`src/rtl/store_buffer.sv`:
```
// store_buffer: in-order write buffer between the memory stage and data memory.
// Stores are queued in a circular FIFO and drained one per cycle whenever the
// memory is not busy. Loads that touch the word of a pending store are flagged
// so the pipeline can stall them.
module store_buffer #(
   parameter int unsigned DEPTH = 4
) (
   input  logic                     clk,
   input  logic                     reset,

   input  logic                     st_valid,
   input  logic [31:0]              st_addr,
   input  logic [31:0]              st_data,
   input  logic [2:0]               st_op,
   input  logic [31:0]              st_pc,
   output logic                     st_ready,

   input  logic                     ld_valid,
   input  logic [31:0]              ld_addr,
   output logic                     ld_conflict,

   input  logic                     dm_busy,
   output logic                     dm_we,
   output logic [31:0]              dm_addr,
   output logic [31:0]              dm_wdata,
   output logic [2:0]               dm_op,
   output logic [31:0]              dm_pc,

   output logic [$clog2(DEPTH):0]   count,
   output logic                     empty
);

   localparam int unsigned AW = $clog2(DEPTH);
   localparam int unsigned CW = AW + 1;

   localparam logic [2:0] OP_WORD = 3'b000;
   localparam logic [2:0] OP_BYTE = 3'b001;
   localparam logic [2:0] OP_HALF = 3'b010;

   // Entry storage; payloads carry no reset, only valid bits do.
   logic [31:0]      addr_q [DEPTH];
   logic [31:0]      data_q [DEPTH];
   logic [2:0]       op_q   [DEPTH];
   logic [31:0]      pc_q   [DEPTH];
   logic [DEPTH-1:0] valid_q, valid_d;

   logic [AW-1:0]    head_q, head_d;
   logic [AW-1:0]    tail_q, tail_d;
   logic [CW-1:0]    count_q, count_d;

   logic             op_legal_c;
   logic             enq_c;
   logic             deq_c;
   logic             empty_c;
   logic             hit_c;

   // Low address bits are irrelevant to word-granular conflict detection.
   logic             unused_ld_lsb;
   assign unused_ld_lsb = ^ld_addr[1:0];

   // Handshake and dequeue decisions, all from registered state.
   always_comb begin
      op_legal_c = (st_op == OP_WORD) || (st_op == OP_BYTE) || (st_op == OP_HALF);
      empty_c    = (count_q == CW'(0));
      st_ready   = (count_q != CW'(DEPTH));
      enq_c      = st_valid && st_ready && op_legal_c;
      dm_we      = !empty_c && !dm_busy;
      deq_c      = dm_we;
      empty      = empty_c;
      count      = count_q;
   end

   // Head entry presented to memory, zeroed when nothing is pending.
   always_comb begin
      dm_addr  = 32'd0;
      dm_wdata = 32'd0;
      dm_op    = 3'b000;
      dm_pc    = 32'd0;
      if (!empty_c) begin
         dm_addr  = addr_q[head_q];
         dm_wdata = data_q[head_q];
         dm_op    = op_q[head_q];
         dm_pc    = pc_q[head_q];
      end
   end

   // Word-match against pending entries, skipping the one leaving this cycle.
   always_comb begin
      hit_c = 1'b0;
      for (int unsigned i = 0; i < DEPTH; i++) begin
         if (valid_q[i] && (addr_q[i][31:2] == ld_addr[31:2]) &&
             !(deq_c && (head_q == AW'(i)))) begin
            hit_c = 1'b1;
         end
      end
      ld_conflict = ld_valid && hit_c;
   end

   // Next-state for pointers, occupancy and per-entry valid bits.
   always_comb begin
      head_d  = head_q;
      tail_d  = tail_q;
      count_d = count_q;
      valid_d = valid_q;
      if (deq_c) begin
         head_d          = head_q + AW'(1);
         valid_d[head_q] = 1'b0;
      end
      if (enq_c) begin
         tail_d          = tail_q + AW'(1);
         valid_d[tail_q] = 1'b1;
      end
      unique case ({enq_c, deq_c})
         2'b10:   count_d = count_q + CW'(1);
         2'b01:   count_d = count_q - CW'(1);
         default: count_d = count_q;
      endcase
   end

   // Control state; reset discards every pending store.
   always_ff @(posedge clk or negedge reset) begin
      if (!reset) begin
         head_q  <= '0;
         tail_q  <= '0;
         count_q <= '0;
         valid_q <= '0;
      end else begin
         head_q  <= head_d;
         tail_q  <= tail_d;
         count_q <= count_d;
         valid_q <= valid_d;
      end
   end

   // Payload capture at the tail slot on an accepted store.
   always_ff @(posedge clk) begin
      if (enq_c) begin
         addr_q[tail_q] <= st_addr;
         data_q[tail_q] <= st_data;
         op_q[tail_q]   <= st_op;
         pc_q[tail_q]   <= st_pc;
      end
   end

endmodule

```
`config.mk`:
```
export PLATFORM = ihp-sg13g2
export DESIGN_NAME = store_buffer
export DESIGN_NICKNAME = d
export VERILOG_FILES = /design/src/rtl/store_buffer.sv
export SDC_FILE = /design/constraint.sdc
export NUM_CORES = 1
export LEC_CHECK = 0
export BUFFER_PORTS_ARGS = -buffer_cell sg13g2_buf_2
export CAP_MARGIN = 25
export CORE_ASPECT_RATIO = 1.25
export CORE_MARGIN = 30
export CORE_UTILIZATION = 35
export CTS_BUF_LIST = sg13g2_buf_16
export CTS_CLUSTER_SIZE = 5
export DETAILED_ROUTE_END_ITERATION = 8
export PLACE_DENSITY_LB_ADDON = 0.15
export SLEW_MARGIN = 20
export SYNTH_ARGS = -nofsm -noshare
export SYNTH_HDL_FRONTEND = slang
export SYNTH_SLANG_ARGS = --single-unit
```
`constraint.sdc`:
```
create_clock -name clk -period 1.73 [get_ports clk]
set_input_delay 0.0865 -clock clk [delete_from_list [all_inputs] [get_ports clk]]
set_output_delay 0.0865 -clock clk [all_outputs]
set_load 0.05 [all_outputs]
```
Word level (Yosys, flattened, before mapping) --
Memory sizes are Yosys's and may differ from the RTL's. Cells that the tools add are included.
Operators by class: divide/modulo/power cells 0, bitwise logic cells 3, magnitude comparators 4, muxes and demuxes 17, reduce and logical (&&, ||, !) cells 30, $add $sub $neg 4, multiply operators 0, eq/ne operators 12, shift-type cells 0
Operators with widths (number):
- $eq 30x30->1 | 4
- $mux 32 | 3
- $logic_and 1x1->1 | 18
- $mux 1 | 8
- $mux 4 | 2
- $eq 2x2->1 const B | 3
- $logic_not 1->1 | 6
- $logic_not 3->1 | 2
- $lt 2x3->1 const B | 2
- $pmux 3 s2 | 1
- $add 2x1->2 const B | 2
- $and 4x4->4 | 1
- $demux 1 s2 | 2
- $eq 2x1->1 const B | 2
- $ge 2x1->1 const B | 2
- $not 4->4 | 1
- $or 4x4->4 | 1
- $add 3x1->3 const B | 1
- $eq 3x1->1 const B | 1
- $eq 3x2->1 const B | 1
- $mux 3 | 1
- $ne 3x3->1 const B | 1
- $sub 3x1->3 const B | 1
- $logic_not 2->1 | 1
- 2 further kinds | 3
Word-level totals: ROM bits 0, logic and storage cells 78, bits in latches 0, RAM bits 396, register bits 11, output and inout port bits 106, memories 4
Memory list:
- addr_q | words 4, bits a word 32, rd ports 5, clocked after Yosys merged registers in 0, wr ports 1, line 41 | logic [31:0] addr_q [DEPTH];
- data_q | words 4, bits a word 32, rd ports 1, clocked after Yosys merged registers in 0, wr ports 1, line 42 | logic [31:0] data_q [DEPTH];
- pc_q | words 4, bits a word 32, rd ports 1, clocked after Yosys merged registers in 0, wr ports 1, line 44 | logic [31:0] pc_q [DEPTH];
- op_q | words 4, bits a word 3, rd ports 1, clocked after Yosys merged registers in 0, wr ports 1, line 43 | logic [2:0] op_q [DEPTH];

Longest topological paths before layout --
Gate-level depths: netlist of the first run.
depth in word-level cells 11, depth in mapped cells 10, depth with buffers taken out 7

Least setup slack after synthesis of the first run --
Ideal clock, no wire load.
path type register to register, start reg count_q[0], in the netlist count[0], end reg count_q[0], in the netlist count[0], setup slack 0.045 ns, setup time 0.129 ns, arrival 1.555 ns, period minus slack after synthesis 1.685 ns, path buffers 2, cell stages (with the launch flop) 8, cells stage by stage dfrbpq_1 > buf_16 > or3_1 > buf_2 > inv_1 > nor2_1 > xnor2_1 > xnor2_1
Between the ends: word-level cells in the longest chain between the ends 5, elaborated cells on any way between the ends 12
RTL lines:
- start, declared | line 49 | logic [CW-1:0] count_q, count_d;
- start signal, assigned | line 130 | count_q <= count_d;
- $logic_not 3->1 (*) | line 64 | empty_c = (count_q == CW'(0));
- via empty | line 30 | output logic empty
- $logic_not 1->1 (*) | line 67 | dm_we = !empty_c && !dm_busy;
- $logic_and 1x1->1 (*) | line 67
- via dm_we | line 23 | output logic dm_we,
- $eq 2x1->1 / $eq 2x2->1 (equally long branches) | line 113 | unique case ({enq_c, deq_c})
- $pmux 3 s2 / $reduce_bool 2->1 (equally long branches)
Mark *: on every way through the listed nets, which the timed path passes. The rest lies on a longest branch. A chain may end at the register's enable or synchronous reset.

==> summary.txt, run 1 <==
Status
  – Status: finished, violations left
  – Failing checks: max-fanout violations

Die
  – Die Height: ~420 um
  – Ports: approximately 240
  – Core area: 104000 um^2
  – Die area: around 150000 um^2
  – Starting Density: 35.3%
  – Rows: 95
  – Die W: between 300 and 400 um
  – TAP cells: 0

Yosys
  – Area contributors post-synth: dfrbpq_1 54%, mux2_1 19%, mux4_1 10%, xor2_1 4.8%, buf_16 3.5%
  – Seq cells post-synth: 407
  – Mux cell area share after synthesis: 29.7%
  – Compound-Gate Fraction of Synth Area: less than 1%
  – Synth warnings: 1
  – Syn Std Cell Area: between 30000 and 40000 um^2
  – Yosys cell types: 32
  – Seq/Total Area, Yosys: 54.4%
  – Main combinational cell family by area after synthesis: multiplexers
  – Mean area per synthesized cell: between 20 and 30 um^2
  – Yosys top cell area share: 54.4%
  – Cells after synthesis: 1331
  – Synth area leader: dfrbpq_1
  – Simple-Gate Fraction of Synth Area: 4.45%
  – Xor and xnor fraction of the mapped netlist area: 5.03%

Cells and area
  – Layout cell share with drive strength beyond 1: just over 20%
  – Synthesis-to-finish area growth: 30.9%
  – Fill cell count: 5781
  – Layout Cells excl Fill: 2220
  – # diodes: 0
  – Nets: 2343

Placed design
  – Port buffer count: 239
  – Worst slack, placed: 0.0910 ns
  – Routability cong.: 0.549
  – DPL Wire Length: 60.9 mm
  – DP Cell Count: 1981

STA
  – Minimum clock period: 1.71 ns
  – Fin. Hold Viols: 0
  – Slew Limit Fails: 0
  – Unrepaired setup endpoints after global routing: yes
  – Rel. slew slack: 87.1%
  – Final period util: 98.6%
  – Final Setup Violations: 0
  – Clock Skew: 0.00585 ns
  – Fin worst setup slack: 0.0244 ns
  – Pins over their fanout limit: 1
  – Min Hold Slack: 0.0757 ns
  – Tightest Pin Transition: 0.322 ns
  – Fmax: 586 MHz

Critical path
  – Cell Chain, Critical Path: xor2_1 -> nor4_1 -> nand4_1 -> nor3_1 -> nor4_2 -> nor2b_1 -> buf_8
  – Worst Setup SP: addr_q[3][5]
  – R2r endpoint: valid_q[0]
  – Crit-path max FO: 3
  – CP endpoint kind: output pin
  – Arrival @ worst endpoint: 1.62 ns
  – Reg-to-reg startpoint: count[1]
  – Req. time, crit path: 1.64 ns
  – Startpoint Class: flip-flop
  – Reg2reg path depth: 18
  – WS Path Type: flip-flop to output pin
  – CP max-delay cell: nor4_1
  – R2R Setup Slk: 0.07 ns
  – CP max stage delay: around 0.30 ns

Pwr
  – Clock share of power: 25.9%
  – Lkg Pwr: 3900 nW
  – Pwr dens: 1050 nW/um^2
  – Internal Pwr Total: 36.7 mW
  – Sw frac: about 28%
  – Net Sw Power: 14.0 mW
  – Comb pwr share: 32.7%
  – VDD IR max: 0.0107 V
  – Sequential share of power: about two fifths

Route
  – Routed WL per cell: roughly 35 um
  – Number of nets with antenna violations after routing: 0
  – Routed WL: between 70 and 80 mm
  – Starting DRT DRC Count: 356
  – Drc violations: 0
  – TritonRoute pass-1 iters: 4
  – Via count: 12300
  – DR top layer: Metal4
  – WL Metal4: between 400 and 500 um
  – Routed vias/inst: between 5 and 6
  – Wire length on Metal2: about 42 mm
  – Metal3 WL: 36.4 mm

CTS
  – Clk Latency, worst-skew pair: around 0.33 ns
  – Root buf cell: buf_16
  – CTS buffer count: 99
  – Clock sinks: around 410
  – Clock Path Buffers: 3
  – CTS tree: built
  – H-Tree Level Count: 4
  – Clock transition at path regs: ~0.02 ns

Worst hold path
  – HP Class: primary input to flip-flop
  – Hold depth: 4
  – Min-delay src: dm_busy
  – WHS Endpoint: count[1]

Run
  – Max cap viols: 0

GRT
  – GRT Total Usage: between 6 and 7%
  – Initial antenna violation count: 0
  – Vias in the first global route: 14100
  – Largest net degree at the start of global routing: 17
  – Grt ovf: 0
  – Global-route wire length before repair: 114 mm
-- metal layers --
layer | vias up | track usage (%)
Metal4 | 0 | 0.0688
Metal1 | 6611 | -
Metal2 | 5603 | 16.4
Metal3 | 60 | 11.7
Metal5 | - | 0
-- flip-flops by register name (all words and copies together), names as in the netlist --
name     flops
data_q     128
op_q        12
valid_q      4
tail_q       2
addr_q     128
count        3
head_q       2
pc_q       128
-- cell usage after synthesis --
| cell | instances |
|---|---|
| a21oi_1 | 2 |
| a221oi_1 | 1 |
| and2_1 | 104 |
| and4_1 | 1 |
| buf_1 | 55 |
| buf_16 | 28 |
| buf_2 | 18 |
| buf_4 | 11 |
| buf_8 | 12 |
| dfrbpq_1 | 407 |
| inv_1 | 2 |
| mux2_1 | 392 |
| mux4_1 | 99 |
| nand2_1 | 5 |
| nand2_2 | 2 |
| nand2b_1 | 1 |
| nand2b_2 | 1 |
| nand3_1 | 1 |
| nand3b_1 | 1 |
| nand4_1 | 8 |
| nor2_1 | 5 |
| nor2_2 | 1 |
| nor2b_1 | 2 |
| nor2b_2 | 1 |
| nor3_1 | 5 |
| nor4_1 | 30 |
| o21ai_1 | 5 |
| or2_1 | 1 |
| or3_1 | 2 |
| tiehi | 1 |
| xnor2_1 | 5 |
| xor2_1 | 122 |
-- layout by cell type, fill, tap and decap left out, types with 8 or more instances in the layout --
master and instances:
nor4_2 8, buf_2 282, xor2_1 122, nand4_1 8, buf_8 13, dfrbpq_1 403
buf_1 83, mux4_1 99, buf_4 27, dlygate4sd3_1 99, buf_16 113, mux2_1 392
tiehi 396, and2_1 104, nor4_1 22
-- cells by family after synthesis --
group                  Yosys count
AND/OR/NAND/NOR                171
buffers and inverters          126
flip-flops                     407
XOR/XNOR                       127
AO/OA/AOI/OAI                    8
other                            1
multiplexers                   491
-- worst max-delay path by stage --
stage | slack (ns) | endpoint
6_report | 0.02 | ld_conflict
5_1_grt | -0.09 | ld_conflict
4_1_cts | -0.02 | valid_q[0]
3_5_place_dp | 0.09 | pc_q[1][13]
3_3_place_gp | 0.13 | pc_q[1][11]
2_1_floorplan | 0.05 | count[0]
-- worst max-delay path: cells and delay by family (launching register included) --
family / cells / cell delay, ns
and+or+nand+nor: 5 / 0.81
buffers and inverters: 1 / 0.11
DFF: 1 / 0.21
xor gates and xnor gates: 1 / 0.15
-- power groups by stage --
stage	clock network [mW]	logic (mW)	registers [mW]
4_1_cts	13.2	16.8	21.0
6_report	13.1	16.5	21.0
3_3_place_gp	0	16.3	21.0
5_1_grt	13.6	17.7	21.4
3_5_place_dp	0	16.4	21.1
2_1_floorplan	0	12.5	20.4
-- layout make-up --
cell class	count	area [um^2]	share of cell area (%)
Tie cell	396	2870	5.99
Clock inverter	1	10.9	0.0227
Multi-Input combinational cell	797	14500	30.3
Inverter	2	12.7	0.0265
Sequential cell	407	19900	41.6
Timing Repair Buffer	504	5480	11.4
Clock buffer	113	5130	10.7
-- metrics by stage --
step,util (%),cell area [um^2],total power [mW],TNS [ns]
2_1_floorplan,-,39500,32.8,0
3_3_place_gp,39.3,40800,37.3,0
3_5_place_dp,39.3,40800,37.5,0
4_1_cts,46.1,47900,51.1,-0.0312
5_1_grt,46.2,48000,52.7,-0.747
6_report,46.2,48000,50.6,0
-- timing repair --
action                                  4_1_cts  5_1_grt
hold buffers                                 99        0
endpoints found under the setup margin       82      283
hold endpoints to repair                    395        0
gates resized for setup                      29       21
pin swaps                                    12       11
setup buffers                                20        6
(Power assumes the default switching activity.)
==> run 2: changes to the inputs <==
ABC_AREA = 1   (was not set)
==> run 2 against run 1 <==
- the flow still finishes with violations (max-fanout violations)
- hold slack better by 0.030 ns
- fmax grew 5.9%
- via count rose by 46%
- total power fell by 3.0%
- worst setup slack better by 0.095 ns
- wire length increased by 18%
- design area up 2.5%
- combinational power down 6%
==> summary.txt, run 2 <==
Status
  – Status: finished, violations left
  – Failing checks: max-fanout violations

STA
  – Final period util: 93.1% (-5.5 points)
  – Min Hold Slack: 0.106 ns (+0.0298 ns)
  – Fmax: 621 MHz (+5.9%)
  – Unrepaired setup endpoints after global routing: yes
  – Fin. Hold Viols: 0 (unchanged)
  – Tightest Pin Transition: 0.317 ns (-0.00578 ns)
  – Final Setup Violations: 0 (unchanged)
  – Clock Skew: 0.00662 ns (+0.000770 ns)
  – Minimum clock period: 1.61 ns (-0.0948 ns)
  – Pins over their fanout limit: 1 (unchanged)
  – Slew Limit Fails: 0 (unchanged)
  – Rel. slew slack: 87.4% (+0.23 points)

GRT
  – GR Metal3 Demand/Resource: 13.6% (+1.9 points)
  – Grt ovf: 0 (unchanged)
  – Global-route wire length before repair: 138 mm (+21%)
  – Top Usage Layer GRT: Metal2
  – Initial antenna violation count: 0 (unchanged)
  – GRT Metal4 Usage: 0.283% (+0.21 points)
  – Largest net degree at the start of global routing: 17 (unchanged)
  – GRT Total Usage: 8.18% (+1.2 points)
  – GR Util Metal2: 19.4% (+3.0 points)
  – Vias in the first global route: 18700 (+33%)

Cells and area
  – Nets: 3406 (+45%)
  – # diodes: 0 (unchanged)
  – Synthesis-to-finish area growth: 34.0%
  – Fill cell count: 6137 (+6.2%)
  – Most common cell after layout, fill and taps aside: nand2_1
  – Final design utilization: 47.4% (+1.1 points)
  – Largest regs: addr_q: 128 flops, data_q: 128 flops, pc_q: 128 flops
  – Layout cell share with drive strength beyond 1: 14.6% (-6.0 points)
  – Most frequent cells in the layout: 490 x nand2_1, 411 x o21ai_1, 403 x dfrbpq_1

CTS
  – H-Tree Level Count: 4 (unchanged)
  – Root buf cell: buf_16
  – Clock sinks: 407 (unchanged)
  – Clk Latency, worst-skew pair: 0.33 ns (about the same)
  – CTS buffer count: 99 (unchanged)
  – CTS tree: built
  – Clock Path Buffers: 3 (unchanged)
  – Clock transition at path regs: 0.02 ns (about the same)

Die
  – TAP cells: 0 (unchanged)
  – Die W: 350 um (about the same)
  – Starting Density: 35.4% (about the same)
  – Core area: 104000 um^2 (unchanged)
  – Die Height: 422 um (about the same)
  – Rows: 95 (unchanged)
  – Ports: 242 (unchanged)
  – Die area: 148000 um^2 (about the same)

Route
  – Drc violations: 0 (unchanged)
  – TritonRoute pass-1 iters: 5 (+1)
  – Number of nets with antenna violations after routing: 0 (unchanged)
  – Starting DRT DRC Count: 992 (+180%)
  – Routed WL: 93.0 mm (+18%)
  – Routed vias/inst: 5.47 (-1.1%)
  – Routed WL per cell: 28.3 um (-20%)
  – Via count: 18000 (+46%)

Yosys
  – Seq/Total Area, Yosys: 54.3% (about the same)
  – Mean area per synthesized cell: 15.6 um^2 (-43%)
  – Area contributors post-synth: dfrbpq_1 54%, o21ai_1 10%, nand2_1 9.9%, nor2_1 5.5%, a221oi_1 3.9%
  – Main synth FF type: dfrbpq_1
  – Most common cell in the netlist: nand2_1
  – Yosys top cell area share: 54.3% (about the same)
  – Top cells by instance count after synthesis: 498 x nand2_1, 411 x o21ai_1, 407 x dfrbpq_1
  – Yosys cell types: 26 (-19%)
  – Synth area leader: dfrbpq_1
  – Syn Std Cell Area: 36700 um^2 (about the same)
  – Synth warnings: 1 (unchanged)
  – Seq cells post-synth: 407 (unchanged)
  – Cells after synthesis: 2356 (+77%)

Pwr
  – Pwr dens: 999 nW/um^2 (-5.3%)
  – Lkg Pwr: 3750 nW (-3.9%)
  – VDD IR max: 0.0292 V (+170%)
  – Final Total Pwr: 49.1 mW (-3.0%)

Critical path
  – CP max stage delay: 0.21 ns (-0.09 ns)
  – Cell Chain, Critical Path: xnor2_1 -> nand2_1 -> nor2_2 -> nand2_2 -> nor3_1 -> nand2_1 -> nand2_1 -> nor2_2 -> nor2b_1 -> buf_8
  – CP max-delay cell: dfrbpq_1
  – Arrival @ worst endpoint: 1.52 ns (-0.10 ns)
  – CP endpoint kind: output pin
  – Top cell by count, worst path: nand2_1
  – Req. time, crit path: 1.64 ns (about the same)
  – Startpoint Class: flip-flop
  – WS Path Type: flip-flop to output pin
  – Crit-path max FO: 3 (unchanged)

Run
  – Max cap viols: 0 (unchanged)

Worst hold path
  – HP Class: primary input to flip-flop

Placed design
  – DPL Wire Length: 73.8 mm (+21%)
  – Port buffer count: 239 (unchanged)
  – Routability cong.: 0.554 (+0.89%)
[run 2: cell types whose count changed in the layout (fill, tap and decap cells not counted), sizes merged, moves of 98 or more]
cell	previous run	this run
a221oi	1	99
inv	3	260
xor2	122	16
mux4	99	0
mux2	392	1
o21ai	5	411
nor2	6	279
and2	104	2
nand2	7	502
[run 2: final timing paths]
check	start	end	slack [ns]	cells past startpoint
setup / recovery	addr_q[0][31]	ld_conflict	0.12	10
hold / removal	dm_busy	count[2]	0.11	5
setup reg to reg	count[0]	pc_q[2][2]	0.25	9
hold reg to reg	op_q[0][2]	op_q[0][2]	0.27	1
max in group asynchronous	reset	count[0]	1.10	3
min in group asynchronous	reset	valid_q[1]	0.42	2
[run 2: area by class of cell]
type	instances	area (um^2)	area share, %
Sequential cell	407	19900	40.6
Inverter	259	1420	2.89
Timing Repair Buffer	599	6420	13.0
Clock buffer	113	5130	10.4
Multi-Input combinational cell	1508	13400	27.2
Tie cell	396	2870	5.84
Clock inverter	1	10.9	0.0221
[run 2: kinds of logic after synthesis]
kind of cell | synth area share (%)
and+or+nand+nor | 16.1
AOI/OAI and AO/OA | 17.3
buffers and inverters | 9.41
DFF | 54.3
xor gates and xnor gates | 2.73
muxes | 0.0495
other | 0.0198
[run 2: report_power, final]
group / switching (mW) / internal [mW] / total [mW]
clock network: 3.68 / 9.45 / 13.1
registers: 1.75 / 18.8 / 20.5
logic: 10.2 / 5.24 / 15.5
total: 15.7 / 33.5 / 49.1
[run 2: timing repair]
item / CTS / global route
setup endpoints to repair: 80 / 93
pin swaps: 3 / 14
hold buffers: 99 / 0
setup buffers: 1 / 0
hold endpoints to repair: 393 / 0
resized for setup: 37 / 59
[run 2: stage by stage]
stage | setup TNS [ns] | cells | setup WS (ns) | area [um^2]
finish | 0 | 3283 | 0.119 | 49200
global route | -0.00475 | 3283 | -0.00463 | 49200
CTS | -0.0259 | 3283 | -0.0119 | 48900
detailed placement | 0 | 3069 | 0.167 | 42000
global placement | 0 | 3069 | 0.202 | 42000
floorplan | 0 | 2751 | 0.207 | 39600
[run 2: metal layers]
metal | wire (um) | share of wire (%) | up-vias
Metal3 | 42300 | 45 | 344
Metal1 | - | - | 9461
Metal5 | 60 | 0.065 | -
Metal2 | 47500 | 51 | 8147
Metal4 | 3170 | 3.4 | 6
[run 2: worst max-delay path: cells and delay by family, from the launching register on]
kind          cells  cell delay (ns)
xor+xnor          1             0.21
buf+inv           1             0.11
flops             1             0.21
simple gates      8             0.66
==> run 3: changes to the inputs <==
CORE_MARGIN = 20   (was 30)
==> run 3 against run 2 <==
- the run still ends with max-fanout violations unresolved
- die area fell by 10%
- global-route usage rose by 0.58 points
- first-iteration DRC count fell by 21%
- sequential power barely moved
- core utilization rose by 0.24 points
- cell count rose by 0.12%
- non-clock buffer count rose by 4
==> summary.txt, run 3 (synthesis results as in run 2) <==
Status
  – Status: finished, violations left
  – Failing checks: max-fanout violations

Route
  – Routed vias/inst: 5.45 (-0.29%)
  – Routed WL: 90.1 mm (-3.1%)
  – Via count: 17900 (-0.17%)
  – Routed WL per cell: 27.4 um (-3.2%)
  – WL Metal4: 3.22 mm (+1.6%)
  – Wire length on Metal2: 46.4 mm (-2.2%)
  – Number of nets with antenna violations after routing: 0 (unchanged)
  – Metal3 WL: 40.4 mm (-4.4%)
  – Drc violations: 0 (unchanged)
  – Starting DRT DRC Count: 779 (-21%)
  – TritonRoute pass-1 iters: 4 (-1)

STA
  – TNS Setup: 0 ns (unchanged)
  – Min Hold Slack: 0.0831 ns (-0.0224 ns)
  – Final period util: 92.0% (-1.1 points)
  – Final Setup Violations: 0 (unchanged)
  – Clock Skew: 0.00833 ns (+0.00171 ns)
  – Minimum clock period: 1.59 ns (-0.0186 ns)
  – Slew Limit Fails: 0 (unchanged)
  – Fmax: 628 MHz (+1.2%)
  – Fin. Hold Viols: 0 (unchanged)
  – Tightest Pin Transition: 0.341 ns (+0.0244 ns)
  – Pins over their fanout limit: 1 (unchanged)
  – Fin worst setup slack: 0.138 ns (+0.0186 ns)
  – Rel. slew slack: 86.4% (-0.97 points)

CTS
  – Clk Latency, worst-skew pair: 0.33 ns (about the same)
  – CTS tree: built
  – Clock Path Buffers: 3 (unchanged)
  – H-Tree Level Count: 4 (unchanged)
  – Clock sinks: 407 (unchanged)
  – Clock transition at path regs: 0.02 ns (about the same)
  – Root buf cell: buf_16
  – CTS buffer count: 99 (unchanged)

Worst hold path
  – HP Class: primary input to flip-flop

Die
  – Rows: 95 (unchanged)
  – Die Height: 402 um (-4.7%)
  – Die area: 132000 um^2 (-10%)
  – Core area: 104000 um^2 (unchanged)
  – TAP cells: 0 (unchanged)
  – Ports: 242 (unchanged)
  – Die W: 330 um (-5.7%)
  – Starting Density: 35.4% (unchanged)

GRT
  – Vias in the first global route: 18500 (-1.0%)
  – GRT Total Usage: 8.77% (+0.58 points)
  – Global-route wire length before repair: 133 mm (-3.2%)
  – Initial antenna violation count: 0 (unchanged)
  – Grt ovf: 0 (unchanged)
  – Largest net degree at the start of global routing: 17 (unchanged)

Cells and area
  – Layout Cells excl Fill: 3287 (+0.12%)
  – # diodes: 0 (unchanged)
  – Largest regs: addr_q: 128 flops, data_q: 128 flops, pc_q: 128 flops
  – Most common cell after layout, fill and taps aside: nand2_1
  – Nets: 3410 (+0.12%)
  – Layout cell share with drive strength beyond 1: 15.3% (+0.68 points)
  – Synthesis-to-finish area growth: 34.7%
  – Final design utilization: 47.6% (+0.24 points)
  – Fin area: 49400 um^2 (+0.51%)
  – Most frequent cells in the layout: 494 x nand2_1, 411 x o21ai_1, 404 x dfrbpq_1

Placed design
  – Port buffer count: 239 (unchanged)
  – Routability cong.: 0.530 (-4.3%)
  – DP Cell Count: 3068 (-0.033%)
  – Worst slack, placed: -0.0165 ns (-0.183 ns)
  – DPL Wire Length: 71.2 mm (-3.5%)
  – Placed Area: 42300 um^2 (+0.62%)

Pwr
  – Lkg Pwr: 3720 nW (-0.60%)
  – Final Total Pwr: 49.0 mW (-0.24%)
  – VDD IR max: 0.0431 V (+47%)
  – Pwr dens: 991 nW/um^2 (-0.75%)

Critical path
  – Arrival @ worst endpoint: 1.79 ns (+0.27 ns)
  – Crit-path max FO: 8 (+5)
  – Startpoint Class: primary input
  – Req. time, crit path: 1.93 ns (+0.29 ns)
  – CP endpoint kind: flip-flop
  – WS Path Type: primary input to flip-flop

Run
  – Max cap viols: 0 (unchanged)
==> run 3: changes by cell type in the layout (fill, tap and decap cells not counted), moves of 4 or more <==
cell     change
buf_1       -25
buf_8       +14
buf_2       +11
buf_4        +5
nand2_1      +4
nand2_2      -4
==> run 3: power breakdown <==
part / switching (mW) / internal [mW]
clock network: 3.66 / 9.45
logic: 10.1 / 5.28
registers: 1.72 / 18.8
total: 15.5 / 33.5
==> run 3: final timing paths <==
check / depth (start not counted) / end / slack, ns / startpoint
max: 12 / data_q[0][28] / 0.14 / st_op[1]
max reg2reg: 11 / data_q[0][28] / 0.17 / count[0]
max in group asynchronous: 3 / valid_q[0] / 1.00 / reset
min in group asynchronous: 2 / count[1] / 0.34 / reset
min: 5 / count[2] / 0.08 / dm_busy
min reg2reg: 1 / op_q[0][2] / 0.27 / op_q[0][2]
==> run 3: layer usage <==
metal / GRT usage (%) / share of wire, % / vias to the layer above
Metal1: - / - / 9476
Metal2: 21.4 / 52 / 8098
Metal3: 14.2 / 45 / 347
Metal4: 0.183 / 3.6 / 6
Metal5: 0 / 0.021 / -
==> run 3: worst max-delay path: stages <==
cell,delay (ns)
dlygate4sd3_1,0.36
buf_2,0.10
a21oi_1,0.18
nand2_2,0.09
buf_4,0.11
nor3_2,0.11
buf_8,0.14
buf_8,0.09
buf_1,0.18
buf_1,0.21
nor2_1,0.07
a21oi_1,0.07
==> run 3: layout make-up <==
type | instances | area [um^2]
inverters | 259 | 1410
flip-flops and latches | 407 | 19900
fillers | 6158 | 54300
multi-input cells | 1508 | 13400
clock inverters | 1 | 10.9
repair buffers | 603 | 6690
tie cells | 396 | 2870
clock buffers | 113 | 5130
==> run 3: timing repair <==
| item | CTS | global route |
|---|---|---|
| hold buffers | 99 | 0 |
| endpoints found under the setup margin | 58 | 115 |
| pin swaps | 3 | 14 |
| setup buffers | 1 | 5 |
| hold endpoints to repair | 395 | 0 |
| gates resized for setup | 30 | 59 |
